[config.mk]
export PLATFORM = asap7
export DESIGN_NAME = instruction_fetch_prefetch_flat
export DESIGN_NICKNAME = d
export VERILOG_FILES = /design/src/rtl/ifetch_pkg.sv /design/src/rtl/instruction_fetch_prefetch_if.sv /design/src/rtl/ifetch_queue.sv /design/src/rtl/instruction_fetch_prefetch.sv /design/src/flat_wrapper.sv
export SDC_FILE = /design/constraint.sdc
export NUM_CORES = 1
export LEC_CHECK = 0
export BUFFER_PORTS_ARGS = -buffer_cell BUFx2_ASAP7_75t_R
export CAP_MARGIN = 30
export CORE_ASPECT_RATIO = 1.25
export CORE_MARGIN = 1
export CORE_UTILIZATION = 55
export CORNER = BC
export CTS_CLUSTER_DIAMETER = 5
export CTS_CLUSTER_SIZE = 10
export DETAILED_ROUTE_END_ITERATION = 8
export HOLD_SLACK_MARGIN = 15.0
export PLACE_DENSITY = 0.77
export REMOVE_ABC_BUFFERS = 1
export SYNTH_ARGS = -nofsm -noshare
export SYNTH_HDL_FRONTEND = slang
export SYNTH_SLANG_ARGS = --single-unit
[constraint.sdc]
# times in ps, capacitances in fF
create_clock -name clk -period 554 [get_ports clk]
set_clock_uncertainty 20 [all_clocks]
set_input_delay 27.7 -clock clk [delete_from_list [all_inputs] [get_ports clk]]
set_output_delay 27.7 -clock clk [all_outputs]
set_load 3 [all_outputs]
[src/rtl/ifetch_pkg.sv]
// Shared types and default widths for the instruction fetch/prefetch unit.
package ifetch_pkg;

  // Default datapath widths for the 16-bit family.
  localparam int INSTR_W = 16;
  localparam int PC_W    = 16;

  // IDLE: nothing outstanding, REQ: fetching fetch_pc, DROP: stale fetch in flight.
  typedef enum logic [1:0] {
    IDLE = 2'd0,
    REQ  = 2'd1,
    DROP = 2'd2
  } fetch_state_e;

  // Prefetch queue entry layout at the default widths.
  typedef struct packed {
    logic [PC_W-1:0]    pc;
    logic [INSTR_W-1:0] instr;
  } q_entry_t;

endpackage

[src/rtl/instruction_fetch_prefetch_if.sv]
// Memory port, redirect and decode handshake bundle of the fetch unit.
interface instruction_fetch_prefetch_if #(
  parameter int INSTR_W = ifetch_pkg::INSTR_W,
  parameter int PC_W    = ifetch_pkg::PC_W
);

  logic               imem_req;
  logic [PC_W-1:0]    imem_addr;
  logic               imem_ack;
  logic [INSTR_W-1:0] imem_rdata;
  logic               redirect_valid;
  logic [PC_W-1:0]    redirect_pc;
  logic               out_valid;
  logic               out_ready;
  logic [INSTR_W-1:0] out_instr;
  logic [PC_W-1:0]    out_pc;
  logic [PC_W-1:0]    fetch_pc;

  // The fetch unit itself.
  modport master (
    output imem_req, imem_addr, out_valid, out_instr, out_pc, fetch_pc,
    input  imem_ack, imem_rdata, redirect_valid, redirect_pc, out_ready
  );

  // Memory, branch unit and decode seen together as the environment.
  modport slave (
    input  imem_req, imem_addr, out_valid, out_instr, out_pc, fetch_pc,
    output imem_ack, imem_rdata, redirect_valid, redirect_pc, out_ready
  );

endinterface

[src/rtl/ifetch_queue.sv]
// Small FIFO with flush, simultaneous push/pop and an occupancy count.
// The head is read combinationally so decode sees it without a bubble.
module ifetch_queue #(
  parameter int QDEPTH  = 4,
  parameter int ENTRY_W = 32,
  localparam int AW     = $clog2(QDEPTH)
) (
  input  logic               clk,
  input  logic               rst_n,
  input  logic               flush_i,
  input  logic               push_i,
  input  logic [ENTRY_W-1:0] wdata_i,
  input  logic               pop_i,
  output logic [ENTRY_W-1:0] rdata_o,
  output logic               empty_o,
  output logic               full_o,
  output logic [AW:0]        count_o
);

  logic [ENTRY_W-1:0] mem_q [QDEPTH];
  logic [AW-1:0]      wr_ptr_q;
  logic [AW-1:0]      rd_ptr_q;
  logic [AW:0]        count_q;
  logic               push_ok;
  logic               pop_ok;

  // A pop frees the slot a same-cycle push may need when the queue is full.
  assign push_ok = push_i && !flush_i && (!full_o || pop_i);
  assign pop_ok  = pop_i && !flush_i && !empty_o;

  assign empty_o = (count_q == '0);
  assign full_o  = (count_q == (AW+1)'(QDEPTH));
  assign count_o = count_q;
  assign rdata_o = mem_q[rd_ptr_q];

  // Storage is never reset; only the pointers decide what is valid.
  always_ff @(posedge clk) begin
    if (push_ok) begin
      mem_q[wr_ptr_q] <= wdata_i;
    end
  end

  // Pointer and occupancy bookkeeping; pointers wrap as QDEPTH is a power of two.
  always_ff @(posedge clk or negedge rst_n) begin
    if (!rst_n) begin
      wr_ptr_q <= '0;
      rd_ptr_q <= '0;
      count_q  <= '0;
    end else if (flush_i) begin
      wr_ptr_q <= '0;
      rd_ptr_q <= '0;
      count_q  <= '0;
    end else begin
      if (push_ok) begin
        wr_ptr_q <= wr_ptr_q + AW'(1);
      end
      if (pop_ok) begin
        rd_ptr_q <= rd_ptr_q + AW'(1);
      end
      case ({push_ok, pop_ok})
        2'b10:   count_q <= count_q + (AW+1)'(1);
        2'b01:   count_q <= count_q - (AW+1)'(1);
        default: count_q <= count_q;
      endcase
    end
  end

endmodule

[src/rtl/instruction_fetch_prefetch.sv]
// Sequential instruction fetch with a prefetch queue and redirect flush.
// Queue credits are reserved when a request issues, so a response always has a slot.
module instruction_fetch_prefetch #(
  parameter int                     INSTR_W  = ifetch_pkg::INSTR_W,
  parameter int                     PC_W     = ifetch_pkg::PC_W,
  parameter int                     QDEPTH   = 4,
  parameter logic [PC_W-1:0]        RESET_PC = '0,
  parameter int unsigned            PC_STEP  = 1
) (
  input  logic                          clk,
  input  logic                          reset,
  instruction_fetch_prefetch_if.master  bus
);

  import ifetch_pkg::*;

  localparam int CW = $clog2(QDEPTH) + 1;

  typedef struct packed {
    logic [PC_W-1:0]    pc;
    logic [INSTR_W-1:0] instr;
  } entry_t;

  fetch_state_e    state_q;
  logic [PC_W-1:0] fetch_pc_q;
  logic            imem_req_q;
  logic [PC_W-1:0] imem_addr_q;

  logic            ack;
  logic            push;
  logic            pop;
  logic [PC_W-1:0] fetch_pc_inc;
  logic [CW-1:0]   q_count;
  logic [CW-1:0]   count_after;
  logic            q_empty;
  logic            q_full;
  logic            credit_idle;
  logic            credit_after;
  entry_t          q_wdata;
  entry_t          q_rdata;

  // Acks are meaningful only while a request is actually on the port.
  assign ack          = imem_req_q && bus.imem_ack;
  assign push         = (state_q == REQ) && ack && !bus.redirect_valid;
  assign pop          = bus.out_ready && !q_empty && !bus.redirect_valid;
  assign fetch_pc_inc = fetch_pc_q + PC_W'(PC_STEP);
  assign count_after  = q_count + CW'(push) - CW'(pop);
  // With nothing outstanding the credit test reduces to "queue not full".
  assign credit_idle  = !q_full;
  assign credit_after = (count_after < CW'(QDEPTH));
  assign q_wdata      = '{pc: fetch_pc_q, instr: bus.imem_rdata};

  ifetch_queue #(
    .QDEPTH  (QDEPTH),
    .ENTRY_W ($bits(entry_t))
  ) u_queue (
    .clk     (clk),
    .rst_n   (reset),
    .flush_i (bus.redirect_valid),
    .push_i  (push),
    .wdata_i (q_wdata),
    .pop_i   (pop),
    .rdata_o (q_rdata),
    .empty_o (q_empty),
    .full_o  (q_full),
    .count_o (q_count)
  );

  assign bus.imem_req  = imem_req_q;
  assign bus.imem_addr = imem_addr_q;
  assign bus.fetch_pc  = fetch_pc_q;
  assign bus.out_valid = !q_empty;
  assign bus.out_instr = q_empty ? '0 : q_rdata.instr;
  assign bus.out_pc    = q_empty ? '0 : q_rdata.pc;

  // Fetch FSM: issues requests, advances fetch_pc and handles redirects.
  always_ff @(posedge clk or negedge reset) begin
    if (!reset) begin
      state_q     <= IDLE;
      fetch_pc_q  <= RESET_PC;
      imem_req_q  <= 1'b0;
      imem_addr_q <= RESET_PC;
    end else begin
      unique case (state_q)
        IDLE: begin
          if (bus.redirect_valid) begin
            fetch_pc_q <= bus.redirect_pc;
          end else if (credit_idle) begin
            state_q     <= REQ;
            imem_req_q  <= 1'b1;
            imem_addr_q <= fetch_pc_q;
          end
        end
        REQ: begin
          if (bus.redirect_valid) begin
            fetch_pc_q <= bus.redirect_pc;
            if (ack) begin
              state_q    <= IDLE;
              imem_req_q <= 1'b0;
            end else begin
              // Request stays on the port at the old address until acked.
              state_q <= DROP;
            end
          end else if (ack) begin
            fetch_pc_q <= fetch_pc_inc;
            if (credit_after) begin
              imem_addr_q <= fetch_pc_inc;
            end else begin
              state_q    <= IDLE;
              imem_req_q <= 1'b0;
            end
          end
        end
        DROP: begin
          if (bus.redirect_valid) begin
            fetch_pc_q <= bus.redirect_pc;
          end
          if (ack) begin
            state_q    <= IDLE;
            imem_req_q <= 1'b0;
          end
        end
        default: begin
          state_q    <= IDLE;
          imem_req_q <= 1'b0;
        end
      endcase
    end
  end

endmodule

[src/flat_wrapper.sv]
// flat-port wrapper written by rule: the top's interface ports become plain ports
module instruction_fetch_prefetch_flat import ifetch_pkg::*;
#(
  parameter int                     INSTR_W  = ifetch_pkg::INSTR_W,
  parameter int                     PC_W     = ifetch_pkg::PC_W,
  parameter int                     QDEPTH   = 4,
  parameter logic [PC_W-1:0]        RESET_PC = '0,
  parameter int unsigned            PC_STEP  = 1
)
  (clk, reset, bus_imem_req, bus_imem_addr, bus_out_valid, bus_out_instr, bus_out_pc, bus_fetch_pc, bus_imem_ack, bus_imem_rdata, bus_redirect_valid, bus_redirect_pc, bus_out_ready);
  instruction_fetch_prefetch_if #(.INSTR_W(INSTR_W), .PC_W(PC_W)) bus_i ();
  input  logic clk;
  input  logic reset;
  output wire logic [$bits(bus_i.imem_req)-1:0] bus_imem_req;
  output wire logic [$bits(bus_i.imem_addr)-1:0] bus_imem_addr;
  output wire logic [$bits(bus_i.out_valid)-1:0] bus_out_valid;
  output wire logic [$bits(bus_i.out_instr)-1:0] bus_out_instr;
  output wire logic [$bits(bus_i.out_pc)-1:0] bus_out_pc;
  output wire logic [$bits(bus_i.fetch_pc)-1:0] bus_fetch_pc;
  input wire logic [$bits(bus_i.imem_ack)-1:0] bus_imem_ack;
  input wire logic [$bits(bus_i.imem_rdata)-1:0] bus_imem_rdata;
  input wire logic [$bits(bus_i.redirect_valid)-1:0] bus_redirect_valid;
  input wire logic [$bits(bus_i.redirect_pc)-1:0] bus_redirect_pc;
  input wire logic [$bits(bus_i.out_ready)-1:0] bus_out_ready;
  assign bus_imem_req = bus_i.imem_req;
  assign bus_imem_addr = bus_i.imem_addr;
  assign bus_out_valid = bus_i.out_valid;
  assign bus_out_instr = bus_i.out_instr;
  assign bus_out_pc = bus_i.out_pc;
  assign bus_fetch_pc = bus_i.fetch_pc;
  assign bus_i.imem_ack = bus_imem_ack;
  assign bus_i.imem_rdata = bus_imem_rdata;
  assign bus_i.redirect_valid = bus_redirect_valid;
  assign bus_i.redirect_pc = bus_redirect_pc;
  assign bus_i.out_ready = bus_out_ready;
  instruction_fetch_prefetch #(.INSTR_W(INSTR_W), .PC_W(PC_W), .QDEPTH(QDEPTH), .RESET_PC(RESET_PC), .PC_STEP(PC_STEP)) u_core (.clk(clk), .reset(reset), .bus(bus_i));
endmodule
After elaboration in Yosys (flattened, before gate mapping)
Memories as Yosys holds them, arrays and structs flattened. Index checks and enable logic that the tools add are counted.

Add/subtract/negate cells: 7. Magnitude comparators: 1. Eq/ne operators: 14. Mux-type cells: 35. Reductions and logical operators: 25.

Operators by type and width (count): 2-to-1 mux 16 bit (10); case mux 16 bit (2 select lines) (2); 2-to-1 mux 2 bit (11); adder 16 x 1 -> 16 bit, second input constant (1); logical AND 1 bit (9); 2-to-1 mux 1 bit (8); inequality test 2 x 1 -> 1 bit, second input constant (4); nonzero test 2 bit (4); inequality test 2 bit, second input constant (3); case mux 2 bit (3 select lines) (1); case mux 3 bit (2 select lines) (1); AND reduction 6 bit (1); AND reduction 5 bit (1); adder 2 x 1 -> 2 bit, second input constant (2); equality test 2 x 1 -> 1 bit, second input constant (2); equality test 2 bit, second input constant (2); AND reduction 4 bit (1); adder 3 x 1 -> 3 bit (1); adder 3 x 1 -> 3 bit, second input constant (1); equality test 3 bit, second input constant (1); logical NOT 1 bit (3); logical NOT 3 bit (1); less-than comparator 3 bit, second input constant (1); 2-to-1 mux 3 bit (1); other kinds (10) (10).

Flip-flop bits (word level): 42. Bits in writable memories: 128. Input port bits: 37. Output and inout bits: 66. Logic and storage cells: 90. Memories: 1.

Memories: u_core.u_queue.mem_q (words 4, bits a word 32, read ports 1, clocked after memory_dff 0, wr ports 1, RTL line ifetch_queue.sv:20) `logic [ENTRY_W-1:0] mem_q [QDEPTH];`.

Longest topological paths before layout
Gate-level depths: netlist of run 1.

Word-level depth: 10. Depth in mapped cells: 9. Depth with buffers taken out: 7.

By module
From an unflattened synthesis of run 1, not the netlist that was laid out.

Cell total of the unflattened synthesis: 1010. Area, all modules: 128.042 um^2.

Modules (own cells, without submodules): ifetch_queue (times used 1, cells an instance 708, area an instance 90.965 um^2, seq. area each 39.978 um^2); instruction_fetch_prefetch (times used 1, cells an instance 302, area an instance 37.077 um^2, seq. area each 13.268 um^2).

Worst setup path before layout of run 1
Ideal clock, no wire load.

Path type: reg-to-reg. Start point: register u_core.fetch_pc_q[7], in the netlist u_core.bus.fetch_pc[7]. End point: register u_core.imem_addr_q[15], in the netlist u_core.bus.imem_addr[15]. Library setup time: 14.6 ps. Data arrival time: 238.2 ps. Data required time: 519.4 ps. Slack: 281.1 ps. Stages on the path, launching flop included: 10. Path buffers: 3. Clock period less this slack: 272.9 ps. Cells stage by stage: DFFASRHQNx1 > BUFx6f > OR5x1 > OR3x1 > BUFx6f > OR4x1 > BUFx6f > OR5x1 > XNOR2x1 > AO21x2.

Word-level cells in the longest chain between the ends: 5.

Ends and longest elaborated chain: from (decl) (RTL line instruction_fetch_prefetch.sv:25) `logic [PC_W-1:0] fetch_pc_q;`; from (signal assigned) (RTL line instruction_fetch_prefetch.sv:87) `fetch_pc_q <= bus.redirect_pc;`; from (signal assigned) (RTL line instruction_fetch_prefetch.sv:96) `fetch_pc_q <= bus.redirect_pc;`; from (signal assigned) (RTL line instruction_fetch_prefetch.sv:105) `fetch_pc_q <= fetch_pc_inc;`; adder 16 x 1 -> 16 bit (RTL line instruction_fetch_prefetch.sv:46) `assign fetch_pc_inc = fetch_pc_q + PC_W'(PC_STEP);`; 2-to-1 mux 16 bit (RTL line instruction_fetch_prefetch.sv:106) `if (credit_after) begin`; 2-to-1 mux 16 bit (RTL line instruction_fetch_prefetch.sv:104) `end else if (ack) begin`; 2-to-1 mux 16 bit (RTL line instruction_fetch_prefetch.sv:95) `if (bus.redirect_valid) begin`; case mux 16 bit (2 select lines) (RTL line instruction_fetch_prefetch.sv:84) `unique case (state_q)`; to (signal assigned) (RTL line instruction_fetch_prefetch.sv:91) `imem_addr_q <= fetch_pc_q;`; to (signal assigned) (RTL line instruction_fetch_prefetch.sv:107) `imem_addr_q <= fetch_pc_inc;`; to (decl) (RTL line instruction_fetch_prefetch.sv:27) `logic [PC_W-1:0] imem_addr_q;`.

Every way passes these cells. The select of a mux whose other input is x is not followed. A chain may end at the register's enable or synchronous reset.

Worst setup path after layout of run 1
Start point: register u_core.u_queue.rd_ptr_q[1]. End point: output bus_out_instr[1].

Word-level cells in the longest chain between the ends: 2.

Ends and longest elaborated chain: from (decl) (RTL line ifetch_queue.sv:22) `logic [AW-1:0] rd_ptr_q;`; from (signal assigned) (RTL line ifetch_queue.sv:58) `rd_ptr_q <= rd_ptr_q + AW'(1);`; memory read (4 x 32 bit); 2-to-1 mux 16 bit (RTL line instruction_fetch_prefetch.sv:73) `assign bus.out_instr = q_empty ? '0 : q_rdata.instr;`; to (decl) (RTL line flat_wrapper.sv:17) `output wire logic [$bits(bus_i.out_instr)-1:0] bus_out_instr;`.

Every way passes these cells.

==> qor.yml, run 1 <==
timing:
  worstMarginPinSlew_ps: 212.6
  period_minus_slack_ps: 429.8
  setup-tns-final_ps: 0
  timing.fmax_mhz: 2327
  rsz0062_at_grt: "false"
  hold_viol: 0
  fin_ws_ps: 124.2
  setup_viol: 0
  max-slew-margin-rel_pct: 33.56
  period_share_pct: 77.57
  finalMaxSlewViolations: 0
  holdWs_ps: 14.90
place:
  dpl_cell_area_um2: 133.2
  place.detailed.instances: 1174
  dp_slack_ps: 190.6
  numPortBuffers: 102
  dp_hpwl_um: 1566
  place_congestion: 0.5484
yosys:
  yosys.area.top_type: "DFFHQNx1"
  ys.flop_type: "DFFHQNx1"
  synthXorXnorAreaFrac_pct: 2.434
  yosysSeqAreaShare_pct: 42.12
  async_flop_share_pct: 24.71
  synth_compound_gate_area_share_pct: 25.85
  yosys_warnings: 1
  synth_comb_area_leader: "compound AO/OA/AOI/OAI gates"
  syn-cell-area_um2: 126.4
  synth_commonest_cells: "128 x DFFHQNx1, 110 x INVx1, 105 x AO21x1"
  synth_fa_ha_area_share_pct: 0.1615
  syn_inst: 984
  syn_area_per_cell_um2: 0.1285
  synth-simple-area-share_pct: 20.27
  ys_ff_latch: 170
  yosysMostFrequentCell: "DFFHQNx1"
  synth_top_area_share_pct: 29.53
  netlist_top_cells_area: "DFFHQNx1 30%, DFFASRHQNx1 13%, AO21x1 7.3%"
  ys_types: 37
global_routing:
  grt_pass1_vias: 8714
  overflow: 0
  grt_use_total_pct: 10.45
  grt_pass1_wl_um: 4086
  grt_max_degree: 132
clocking:
  numCtsBuffers: 17
  clock_latency_ps: 63
  htree_levels: 4
  root_buffer: "BUFx4"
  cts_setup_buffers: 0
  tritoncts: "done"
  ctsResizeCount: 0
  clock_path_buffers: 2
  cts.sinks: 170
  clk_pin_slew_ps: 14
route:
  antenna_left: 0
  wirelength_m2_um: 938
  routedWlPerCell_um: 1.797
  first_pass_iters: 4
  vias: 9234
  drtIter0Drc: 234
  drcViolationCount: 0
  route.m4.wl_um: 181
  dr_wl_m3_um: 1328
  wirelength_um: 2508
  viasPerCell: 6.615
pwr:
  p_sw_mw: 0.8978
  intPower_mw: 1.609
  powerDensity_mw_per_mm2: 16280
  leakagePower_nw: 97.84
  clockPowerShare_pct: 20.2
  p_sw_share_pct: 35.82
  power_frac_seq_pct: 33.8
  combPwrFrac_pct: 46.1
  peakVddDrop_uv: 6661
  p_total_mw: 2.506
critical_path:
  cp_max_fo: 35
  r2r_end: "u_core.u_queue.mem_q[3][5]$_DFFE_PP_"
  r2r_start: "u_core.state_q[1]$_DFFE_PN0P_"
  crit_family: "buffers and inverters"
  critPathMaxStageDelay_ps: 109
  crit_path_top_delay_cell: "DFFASRHQNx1"
  crit_chain: "INVx1 > OA211x2 > OA21x2 > BUFx2"
  critPathRequiredTime_ps: 506
  ff2ff_path_depth: 7
  r2r_setup_slack_ps: 191
  crit_arrival_ps: 382
  path_class: "register to output pin"
  end_kind: "output pin"
  worstSetupStartpointType: "register"
  cp_num_buf_inv: 2
hold_path:
  holdCritPathClass: "primary input to asynchronous set/reset pin"
cells_and_area:
  fin_util_pct: 68.12
  diodes: 0
  final_cells: 1396
  fin_nets: 1297
  final_layout_size_suffix_gt1_share_pct: 45.05
  syn2layout_area_growth_pct: 21.78
  final_cell_area_um2: 153.9
status:
  status: "complete, no violations"
floorplanning:
  pin_count: 103
  fp-row-count: 62
  fp.dieH_um: 18.95
  dieArea_um2: 294.8
  die_w_um: 15.56
  start_util_pct: 55.94
  core_area_um2: 226.0
flow_run:
  cap_viol_max_count: 0
-- sequential cells by signal, summed over array words and instances (netlist names) --
register,cells
u_core.u_queue.rd_ptr_q,2
u_core.u_queue.count_o,3
u_core.u_queue.wr_ptr_q,2
u_core.bus.imem_addr,16
u_core.state_q,2
u_core.u_queue.mem_q,128
u_core.bus.imem_req,1
u_core.bus.fetch_pc,16
-- area by class of cell --
type                            count  area [µm²]
Inverter                          111       4.870
Clock buffer                       24       5.905
Timing Repair Buffer              298       22.18
Sequential cell                   170       53.25
Clock inverter                      8      0.7144
Tap cell                          124       3.616
Tie cell                           42       1.837
Fill cell                        1224       72.05
Multi-Input combinational cell    619       61.57
-- worst register-to-register path, stage by stage (launching register included) --
cell	delay (ps)
DFFASRHQNx1	64
INVx2	19
OR5x1	40
AOI21x1	31
AND3x1	89
BUFx3	55
AND2x2	25
AO21x1	11
-- what timing repair did --
action	in CTS	in global routing
hold buffers	189	0
endpoints found under the setup margin	0	0
hold endpoints to repair	132	0
-- how the worst max path moves through the flow --
stage                                                      start  cells past startpoint                                   end  slack [ps]
final                     u_core.u_queue.rd_ptr_q[1]$_DFFE_PN0P_                      4                      bus_out_instr[1]         124
after global placement             u_core.state_q[1]$_DFFE_PN0P_                      7  u_core.u_queue.mem_q[3][2]$_DFFE_PP_         192
after detailed placement  u_core.u_queue.rd_ptr_q[1]$_DFFE_PN0P_                      4                     bus_out_instr[12]         191
after global routing      u_core.u_queue.rd_ptr_q[1]$_DFFE_PN0P_                      4                     bus_out_instr[12]         108
after floorplan           u_core.u_queue.rd_ptr_q[0]$_DFFE_PN0P_                      2                      bus_out_instr[0]          98
after CTS                 u_core.u_queue.rd_ptr_q[1]$_DFFE_PN0P_                      4                     bus_out_instr[12]         124
-- routing by layer --
layer	track usage, %	up-vias	share of wire [%]
M4	2.800	68	7.2
M3	22.73	430	53
M2	22.68	4993	37
M7	0	-	0
M6	0	0	0
M1	-	3743	-
M5	2.458	0	2.4
-- cell usage in the layout (no fill, tap or decap), drive strengths merged, types with 10 or more instances in the layout --
cell type / instances
BUF: 322
DFFHQN: 128
INV: 119
AO21: 106
NAND2: 100
AND2: 71
OA21: 69
OA211: 67
NOR2: 54
DFFASRHQN: 42
TIEHI: 42
AOI21: 34
OR3: 26
XNOR2: 19
OAI21: 15
AND3: 13
AOI22: 10
OR2: 10
-- kinds of logic after synthesis --
family / Yosys count
buffers and inverters: 194
adders and majority gates: 1
other: 1
AOI/OAI and AO/OA: 311
and+or+nand+nor: 288
DFF: 170
xor gates and xnor gates: 19
-- power groups by stage --
| stage | Clock (mW) | Combinational [mW] | Sequential (mW) |
|---|---|---|---|
| floorplan | 0 | 0.832 | 0.884 |
| global placement | 0 | 1.07 | 0.859 |
| detailed placement | 0 | 1.07 | 0.861 |
| CTS | 0.508 | 1.15 | 0.846 |
| global route | 0.521 | 1.20 | 0.856 |
| finish | 0.505 | 1.15 | 0.846 |
Power figures use the tool's default switching activity.
==> run 2, diff against run 1 <==
==> constraint.sdc (replaced) <==
# times in ps, capacitances in fF
create_clock -name clk -period 420 [get_ports clk]
set_clock_uncertainty 20 [all_clocks]
set_input_delay 21 -clock clk [delete_from_list [all_inputs] [get_ports clk]]
set_output_delay 21 -clock clk [all_outputs]
set_load 3 [all_outputs]
==> run 2 against run 1 <==
  * Cell area increased by 0.93%
  * Power increased by 28%
  * Non-clock buffer count grew 41
  * Via count up 2.0%
  * Combinational power grew 34%
  * Global-route usage about the same
  * Sequential share of layout area is 0.32 points lower
  * Critical path depth increased by 4
  * Sequential power grew 32%
  * Count of clock-buffer cells in the layout decreased by 1
  * Highest routed layer unchanged
==> qor.yml, run 2 (synthesized netlist as in run 1, its figures left out) <==
status:
  status: "complete, no violations"  # unchanged
route:
  routed.top_layer: "M5"  # unchanged
  drcViolationCount: 0  # unchanged
  dr_wl_m3_um: 1301  # was 1328 µm
  drtIter0Drc: 171  # was 234
  antenna_left: 0  # unchanged
  first_pass_iters: 4  # unchanged
  vias: 9420  # was 9234
  wirelength_um: 2496  # was 2508 µm
  viasPerCell: 6.555  # was 6.615
  routedWlPerCell_um: 1.737  # was 1.797 µm
  wirelength_m2_um: 924  # was 938 µm
  route.m4.wl_um: 206  # was 181 µm
place:
  place_congestion: 0.5399  # was 0.5484
  dp_hpwl_um: 1546  # was 1566 µm
  place.detailed.instances: 1182  # was 1174
  numPortBuffers: 102  # unchanged
pwr:
  power_frac_seq_pct: 35.1  # was 33.8%
  clockPowerShare_pct: 16.8  # was 20.2%
  p_sw_share_pct: 36.99  # was 35.82%
  powerDensity_mw_per_mm2: 20630  # was 16280 mW/mm²
  p_total_mw: 3.204  # was 2.506 mW
  p_sw_mw: 1.185  # was 0.8978 mW
  leakagePower_nw: 97.57  # was 97.84 nW
  peakVddDrop_uv: 6542  # was 6661 µV
  combPwrFrac_pct: 48.1  # was 46.1%
  intPower_mw: 2.019  # was 1.609 mW
clocking:
  clk_pin_slew_ps: 13  # was 14 ps
  cts_setup_buffers: 0  # unchanged
  ctsResizeCount: 0  # unchanged
  cts.sinks: 170  # unchanged
  clock_path_buffers: 2  # unchanged
  numCtsBuffers: 17  # unchanged
  root_buffer: "BUFx4"  # unchanged
  htree_levels: 4  # unchanged
  tritoncts: "done"  # unchanged
  clock_latency_ps: 64  # was 63 ps
critical_path:
  end_kind: "register"  # was output pin
  path_class: "register to register"  # was register to output pin
  r2r_setup_slack_ps: 83  # was 191 ps
  ff2ff_path_depth: 8  # was 7
  r2r_end: "u_core.bus.fetch_pc[15]$_DFFE_PN0P_"  # was u_core.u_queue.mem_q[3][5]$_DFFE_PP_
  worstSetupStartpointType: "register"  # unchanged
  r2r_start: "u_core.bus.fetch_pc[4]$_DFFE_PN0P_"  # was u_core.state_q[1]$_DFFE_PN0P_
  crit_arrival_ps: 375  # was 382 ps
  critPathRequiredTime_ps: 457  # was 506 ps
  crit_start: "u_core.bus.fetch_pc[4]$_DFFE_PN0P_"  # was u_core.u_queue.rd_ptr_q[1]$_DFFE_PN0P_
  cp_max_fo: 12  # was 35
floorplanning:
  start_util_pct: 55.94  # unchanged
  fp.dieH_um: 18.95  # unchanged
  core_area_um2: 226.0  # unchanged
  die_w_um: 15.56  # unchanged
  fp-row-count: 62  # unchanged
  dieArea_um2: 294.8  # unchanged
  pin_count: 103  # unchanged
cells_and_area:
  syn2layout_area_growth_pct: 22.91  # was 21.78%
  final_common_cell: "BUFx2"  # unchanged
  largest_register_ffs: 128  # unchanged
  final_cell_mix: "326 x BUFx2, 128 x DFFHQNx1, 110 x INVx1, 105 x AO21x1, 100 x NAND2x1"  # was 291 x BUFx2, 128 x DFFHQNx1, 110 x INVx1, 105 x AO21x1, 100 x NAND2x1
  final_layout_size_suffix_gt1_share_pct: 46.76  # was 45.05%
  regMostFlops: "u_core.u_queue.mem_q"  # unchanged
  diodes: 0  # unchanged
  final_cells: 1437  # was 1396
  fin_nets: 1338  # was 1297
timing:
  finalMaxSlewViolations: 0  # unchanged
  worstMarginPinSlew_ps: 175.7  # was 212.6 ps
  hold_viol: 0  # unchanged
  period_share_pct: 80.33
  setup_viol: 0  # unchanged
  max-slew-margin-rel_pct: 45.08  # was 33.56%
  period_minus_slack_ps: 337.4
  rsz0062_at_grt: "false"  # unchanged
  timing.fmax_mhz: 2964
global_routing:
  grt_max_degree: 49  # was 132
  grt_pass1_vias: 8946  # was 8714
  overflow: 0  # unchanged
  grt_pass1_wl_um: 4113  # was 4086 µm
  grt_use_total_pct: 10.48  # was 10.45%
flow_run:
  cap_viol_max_count: 0  # unchanged
hold_path:
  holdCritPathClass: "primary input to asynchronous set/reset pin"  # unchanged
run 2: layer usage:
metal  track usage, %  vias up
M7                  0        -
M6                  0        0
M5              2.636        0
M4              2.959       72
M3              22.95      472
M2              22.20     5049
M1                  -     3827
run 2: final cells by class:
cell class	instances	area [µm²]
flip-flops and latches	170	53.25
well taps	124	3.616
repair buffers	339	25.09
tie cells	42	1.837
inverters	111	4.870
multi-input cells	619	61.57
clock buffers	23	4.374
fillers	1188	70.63
clock inverters	9	0.7582
run 2: power by group through the flow:
stage	Sequential, mW	Clock, mW	Combinational, mW
final	1.12	0.538	1.54
after global placement	1.14	0	1.41
after CTS	1.12	0.542	1.54
after floorplan	1.17	0	1.10
after global routing	1.14	0.561	1.61
after detailed placement	1.14	0	1.42
run 2: repair_timing:
action,CTS,global route
endpoints found under the hold margin,132,1
endpoints found under the setup margin,0,0
hold buffers,222,1
run 2: stage by stage:
step	TNS [ps]	cell area, µm²	utilization [%]	hold WS, ps	setup slack (ps)
floorplan	-966.5	121.5	-	-15.90	-29.62
global placement	0	134.0	59.28	16.21	109.4
detailed placement	0	134.0	59.28	16.49	105.7
CTS	0	155.3	68.72	15.32	83.58
global route	0	155.4	68.75	17.26	73.72
finish	0	155.4	68.75	12.66	82.61
run 2: worst max-delay path, stage by stage, from the launching register on:
cell         delay, ps
DFFASRHQNx1         71
OR5x1               42
OR3x1               39
OR4x1               52
OR5x1               44
OAI22x1             13
BUFx2               19
AOI22x1              8
BUFx2               20
run 2: how the worst max path moves through the flow:
stage / endpoint / slack (ps) / depth (start not counted)
after floorplan: bus_out_instr[0] / -30 / 2
after global placement: u_core.u_queue.mem_q[1][28]$_DFFE_PP_ / 109 / 6
after detailed placement: u_core.u_queue.mem_q[1][28]$_DFFE_PP_ / 106 / 6
after CTS: bus_out_instr[3] / 84 / 5
after global routing: bus_out_pc[4] / 74 / 5
final: u_core.bus.fetch_pc[15]$_DFFE_PN0P_ / 83 / 8
==> run 3, diff against run 2 <==
==> constraint.sdc (replaced) <==
# times in ps, capacitances in fF
create_clock -name clk -period 320 [get_ports clk]
set_clock_uncertainty 20 [all_clocks]
set_input_delay 16 -clock clk [delete_from_list [all_inputs] [get_ports clk]]
set_output_delay 16 -clock clk [all_outputs]
set_load 3 [all_outputs]
==> run 3 against run 2 <==
  * The flow now finishes with violations (setup timing)
  * First-iteration DRC count is 16% higher
  * Count of clock-buffer cells in the layout decreased by 2
  * Critical endpoint is now bus_out_instr[12]
  * Worst setup slack lost 88 ps
==> qor.yml, run 3 (synthesized netlist as in run 1, its figures left out) <==
route:
  vias: 9613  # was 9420
  wirelength_m2_um: 896  # was 924 µm
  route.m4.wl_um: 224  # was 206 µm
  drtIter0Drc: 199  # was 171
  dr_wl_m3_um: 1354  # was 1301 µm
  routedWlPerCell_um: 1.731  # was 1.737 µm
  wirelength_um: 2529  # was 2496 µm
  viasPerCell: 6.580  # was 6.555
  drcViolationCount: 0  # unchanged
  antenna_left: 0  # unchanged
  first_pass_iters: 4  # unchanged
clocking:
  root_buffer: "BUFx4"  # unchanged
  cts.sinks: 170  # unchanged
  numCtsBuffers: 17  # unchanged
  clock_path_buffers: 2  # unchanged
  tritoncts: "done"  # unchanged
  clk_pin_slew_ps: 13  # about the same
  clock_latency_ps: 64  # about the same
  htree_levels: 4  # unchanged
  ctsResizeCount: 0  # unchanged
floorplanning:
  pin_count: 103  # unchanged
  fp.dieH_um: 18.95  # unchanged
  start_util_pct: 55.94  # unchanged
  dieArea_um2: 294.8  # unchanged
  die_w_um: 15.56  # unchanged
  core_area_um2: 226.0  # unchanged
  fp-row-count: 62  # unchanged
flow_run:
  cap_viol_max_count: 0  # unchanged
cells_and_area:
  fin_util_pct: 70.22  # was 68.75%
  final_layout_size_suffix_gt1_share_pct: 47.72  # was 46.76%
  final_cell_mix: "331 x BUFx2, 128 x DFFHQNx1, 110 x INVx1, 105 x AO21x1, 100 x NAND2x1"  # was 326 x BUFx2, 128 x DFFHQNx1, 110 x INVx1, 105 x AO21x1, 100 x NAND2x1
  largest_register_ffs: 128  # unchanged
  multi_input_area_um2: 61.57  # unchanged
  n_fill_cell: 1151  # was 1188
  syn2layout_area_growth_pct: 25.54  # was 22.91%
  seqCellArea_um2: 53.25  # unchanged
  final_cell_area_um2: 158.7  # was 155.4 µm²
  fin_nets: 1362  # was 1338
  final_cells: 1461  # was 1437
  diodes: 0  # unchanged
  regMostFlops: "u_core.u_queue.mem_q"  # unchanged
  final_common_cell: "BUFx2"  # unchanged
critical_path:
  cp_max_fo: 112  # was 12
  crit_path_top_delay_cell: "DFFASRHQNx1"  # unchanged
  r2r_setup_slack_ps: 29  # was 83 ps
  crit_arrival_ps: 290  # was 375 ps
  crit_start: "u_core.u_queue.rd_ptr_q[0]$_DFFE_PN0P_"  # was u_core.bus.fetch_pc[4]$_DFFE_PN0P_
  critPathMaxStageDelay_ps: 51  # was 71 ps
  worstSetupStartpointType: "register"  # unchanged
  crit_chain: "BUFx24 > NAND2x1 > OA211x2 > OA21x2 > BUFx2"  # was OR5x1 > OR3x1 > OR4x1 > OR5x1 > OAI22x1 > BUFx2 > AOI22x1 > BUFx2
  critPathRequiredTime_ps: 284  # was 457 ps
  r2r_start: "u_core.bus.fetch_pc[2]$_DFFE_PN0P_"  # was u_core.bus.fetch_pc[4]$_DFFE_PN0P_
  end_kind: "output pin"  # was register
  crit_path_end: "bus_out_instr[12]"  # was u_core.bus.fetch_pc[15]$_DFFE_PN0P_
  ff2ff_path_depth: 8  # unchanged
  path_class: "register to output pin"  # was register to register
  r2r_end: "u_core.bus.fetch_pc[15]$_DFFE_PN0P_"  # unchanged
timing:
  rsz0062_at_grt: "false"  # unchanged
  setup_viol: 6  # was 0
  finalMaxSlewViolations: 0  # unchanged
  fin_ws_ps: -5.676  # was 82.61 ps
  period_share_pct: 101.8
  hold_viol: 0  # unchanged
  worstMarginPinSlew_ps: 185.3  # was 175.7 ps
  max-slew-margin-rel_pct: 42.09  # was 45.08%
  setup-tns-final_ps: -14.32  # was 0 ps
  timing.fmax_mhz: 3071
  period_minus_slack_ps: 325.7
global_routing:
  grt_pass1_wl_um: 4213  # was 4113 µm
  grt_use_total_pct: 10.66  # was 10.48%
  grt_max_degree: 113  # was 49
  grt_pass1_vias: 9247  # was 8946
  overflow: 0  # unchanged
status:
  violations: "setup timing"
  status: "complete, but fails checks"  # was complete, no violations
pwr:
  combPwrFrac_pct: 50.3  # was 48.1%
  power_frac_seq_pct: 32.4  # was 35.1%
  peakVddDrop_uv: 8763  # was 6542 µV
  leakagePower_nw: 100.6  # was 97.57 nW
  intPower_mw: 2.714  # was 2.019 mW
  powerDensity_mw_per_mm2: 27150  # was 20630 mW/mm²
  p_sw_mw: 1.594  # was 1.185 mW
  p_sw_share_pct: 37.00  # was 36.99%
  clockPowerShare_pct: 17.3  # was 16.8%
hold_path:
  holdCritPathClass: "register to register"  # was primary input to asynchronous set/reset pin
  hold_depth: 1
place:
  dp_slack_ps: 54.81  # was 105.7 ps
  place_congestion: 0.5380  # was 0.5399
  dpl_cell_area_um2: 136.1  # was 134.0 µm²
  dp_hpwl_um: 1585  # was 1546 µm
  numPortBuffers: 102  # unchanged
  place.detailed.instances: 1200  # was 1182
## run 3: cell count changes in the layout (fill, tap and decap cells not counted), moves of 2 or more
cell    delta
INVx2      -2
BUFx3     +13
BUFx6f     +4
INVx5      +3
INVx3      -2
BUFx4f     -2
BUFx2      +5
## run 3: final cells by class
cell class | instances | area share, %
well taps | 124 | 2.279
clock inverters | 11 | 0.9831
clock buffers | 21 | 2.710
repair buffers | 363 | 17.45
flip-flops and latches | 170 | 33.55
inverters | 111 | 3.069
tie cells | 42 | 1.158
multi-input cells | 619 | 38.80
## run 3: repair_timing
| action | 4_1_cts | 5_1_grt |
|---|---|---|
| hold buffers | 229 | 0 |
| hold endpoints to repair | 137 | 0 |
| setup buffers | 0 | 0 |
## run 3: worst max-delay path, delay by kind of cell (launching register included)
kind            cells  cell delay (ps)
simple gates        1               33
buf+inv             2               45
flops               1               51
compound gates      2               41
## run 3: worst min-delay path by stage
stage,start,to
after floorplan,reset,u_core.bus.fetch_pc[0]$_DFFE_PN0P_
after global placement,bus_redirect_pc[3],u_core.bus.fetch_pc[3]$_DFFE_PN0P_
after detailed placement,bus_redirect_pc[3],u_core.bus.fetch_pc[3]$_DFFE_PN0P_
after CTS,bus_redirect_pc[8],u_core.bus.fetch_pc[8]$_DFFE_PN0P_
after global routing,bus_redirect_pc[9],u_core.bus.fetch_pc[9]$_DFFE_PN0P_
final,u_core.u_queue.mem_q[2][20]$_DFFE_PP_,u_core.u_queue.mem_q[2][20]$_DFFE_PP_
## run 3: power by group through the flow
stage	clock (mW)	sequential [mW]	combinational (mW)
2_1_floorplan	0	1.53	1.43
3_3_place_gp	0	1.42	1.98
3_5_place_dp	0	1.42	1.99
4_1_cts	0.748	1.40	2.16
5_1_grt	0.771	1.41	2.26
6_report	0.747	1.39	2.17
## run 3: per-layer routing
| layer | vias to the layer above | track usage [%] | part of all wire (%) |
|---|---|---|---|
| M7 | - | 0 | 0 |
| M6 | 0 | 0 | 0 |
| M5 | 0 | 2.240 | 2.1 |
| M4 | 63 | 2.787 | 8.9 |
| M3 | 491 | 24.03 | 54 |
| M2 | 5185 | 22.38 | 35 |
| M1 | 3874 | - | - |
## run 3: through the flow
stage                     hold WS [ps]  power (mW)
after global routing             15.91       4.441
after CTS                        15.73       4.307
after detailed placement         12.65       3.409
after global placement           12.60       3.397
after floorplan                 -20.90       2.962
final                            16.65       4.308
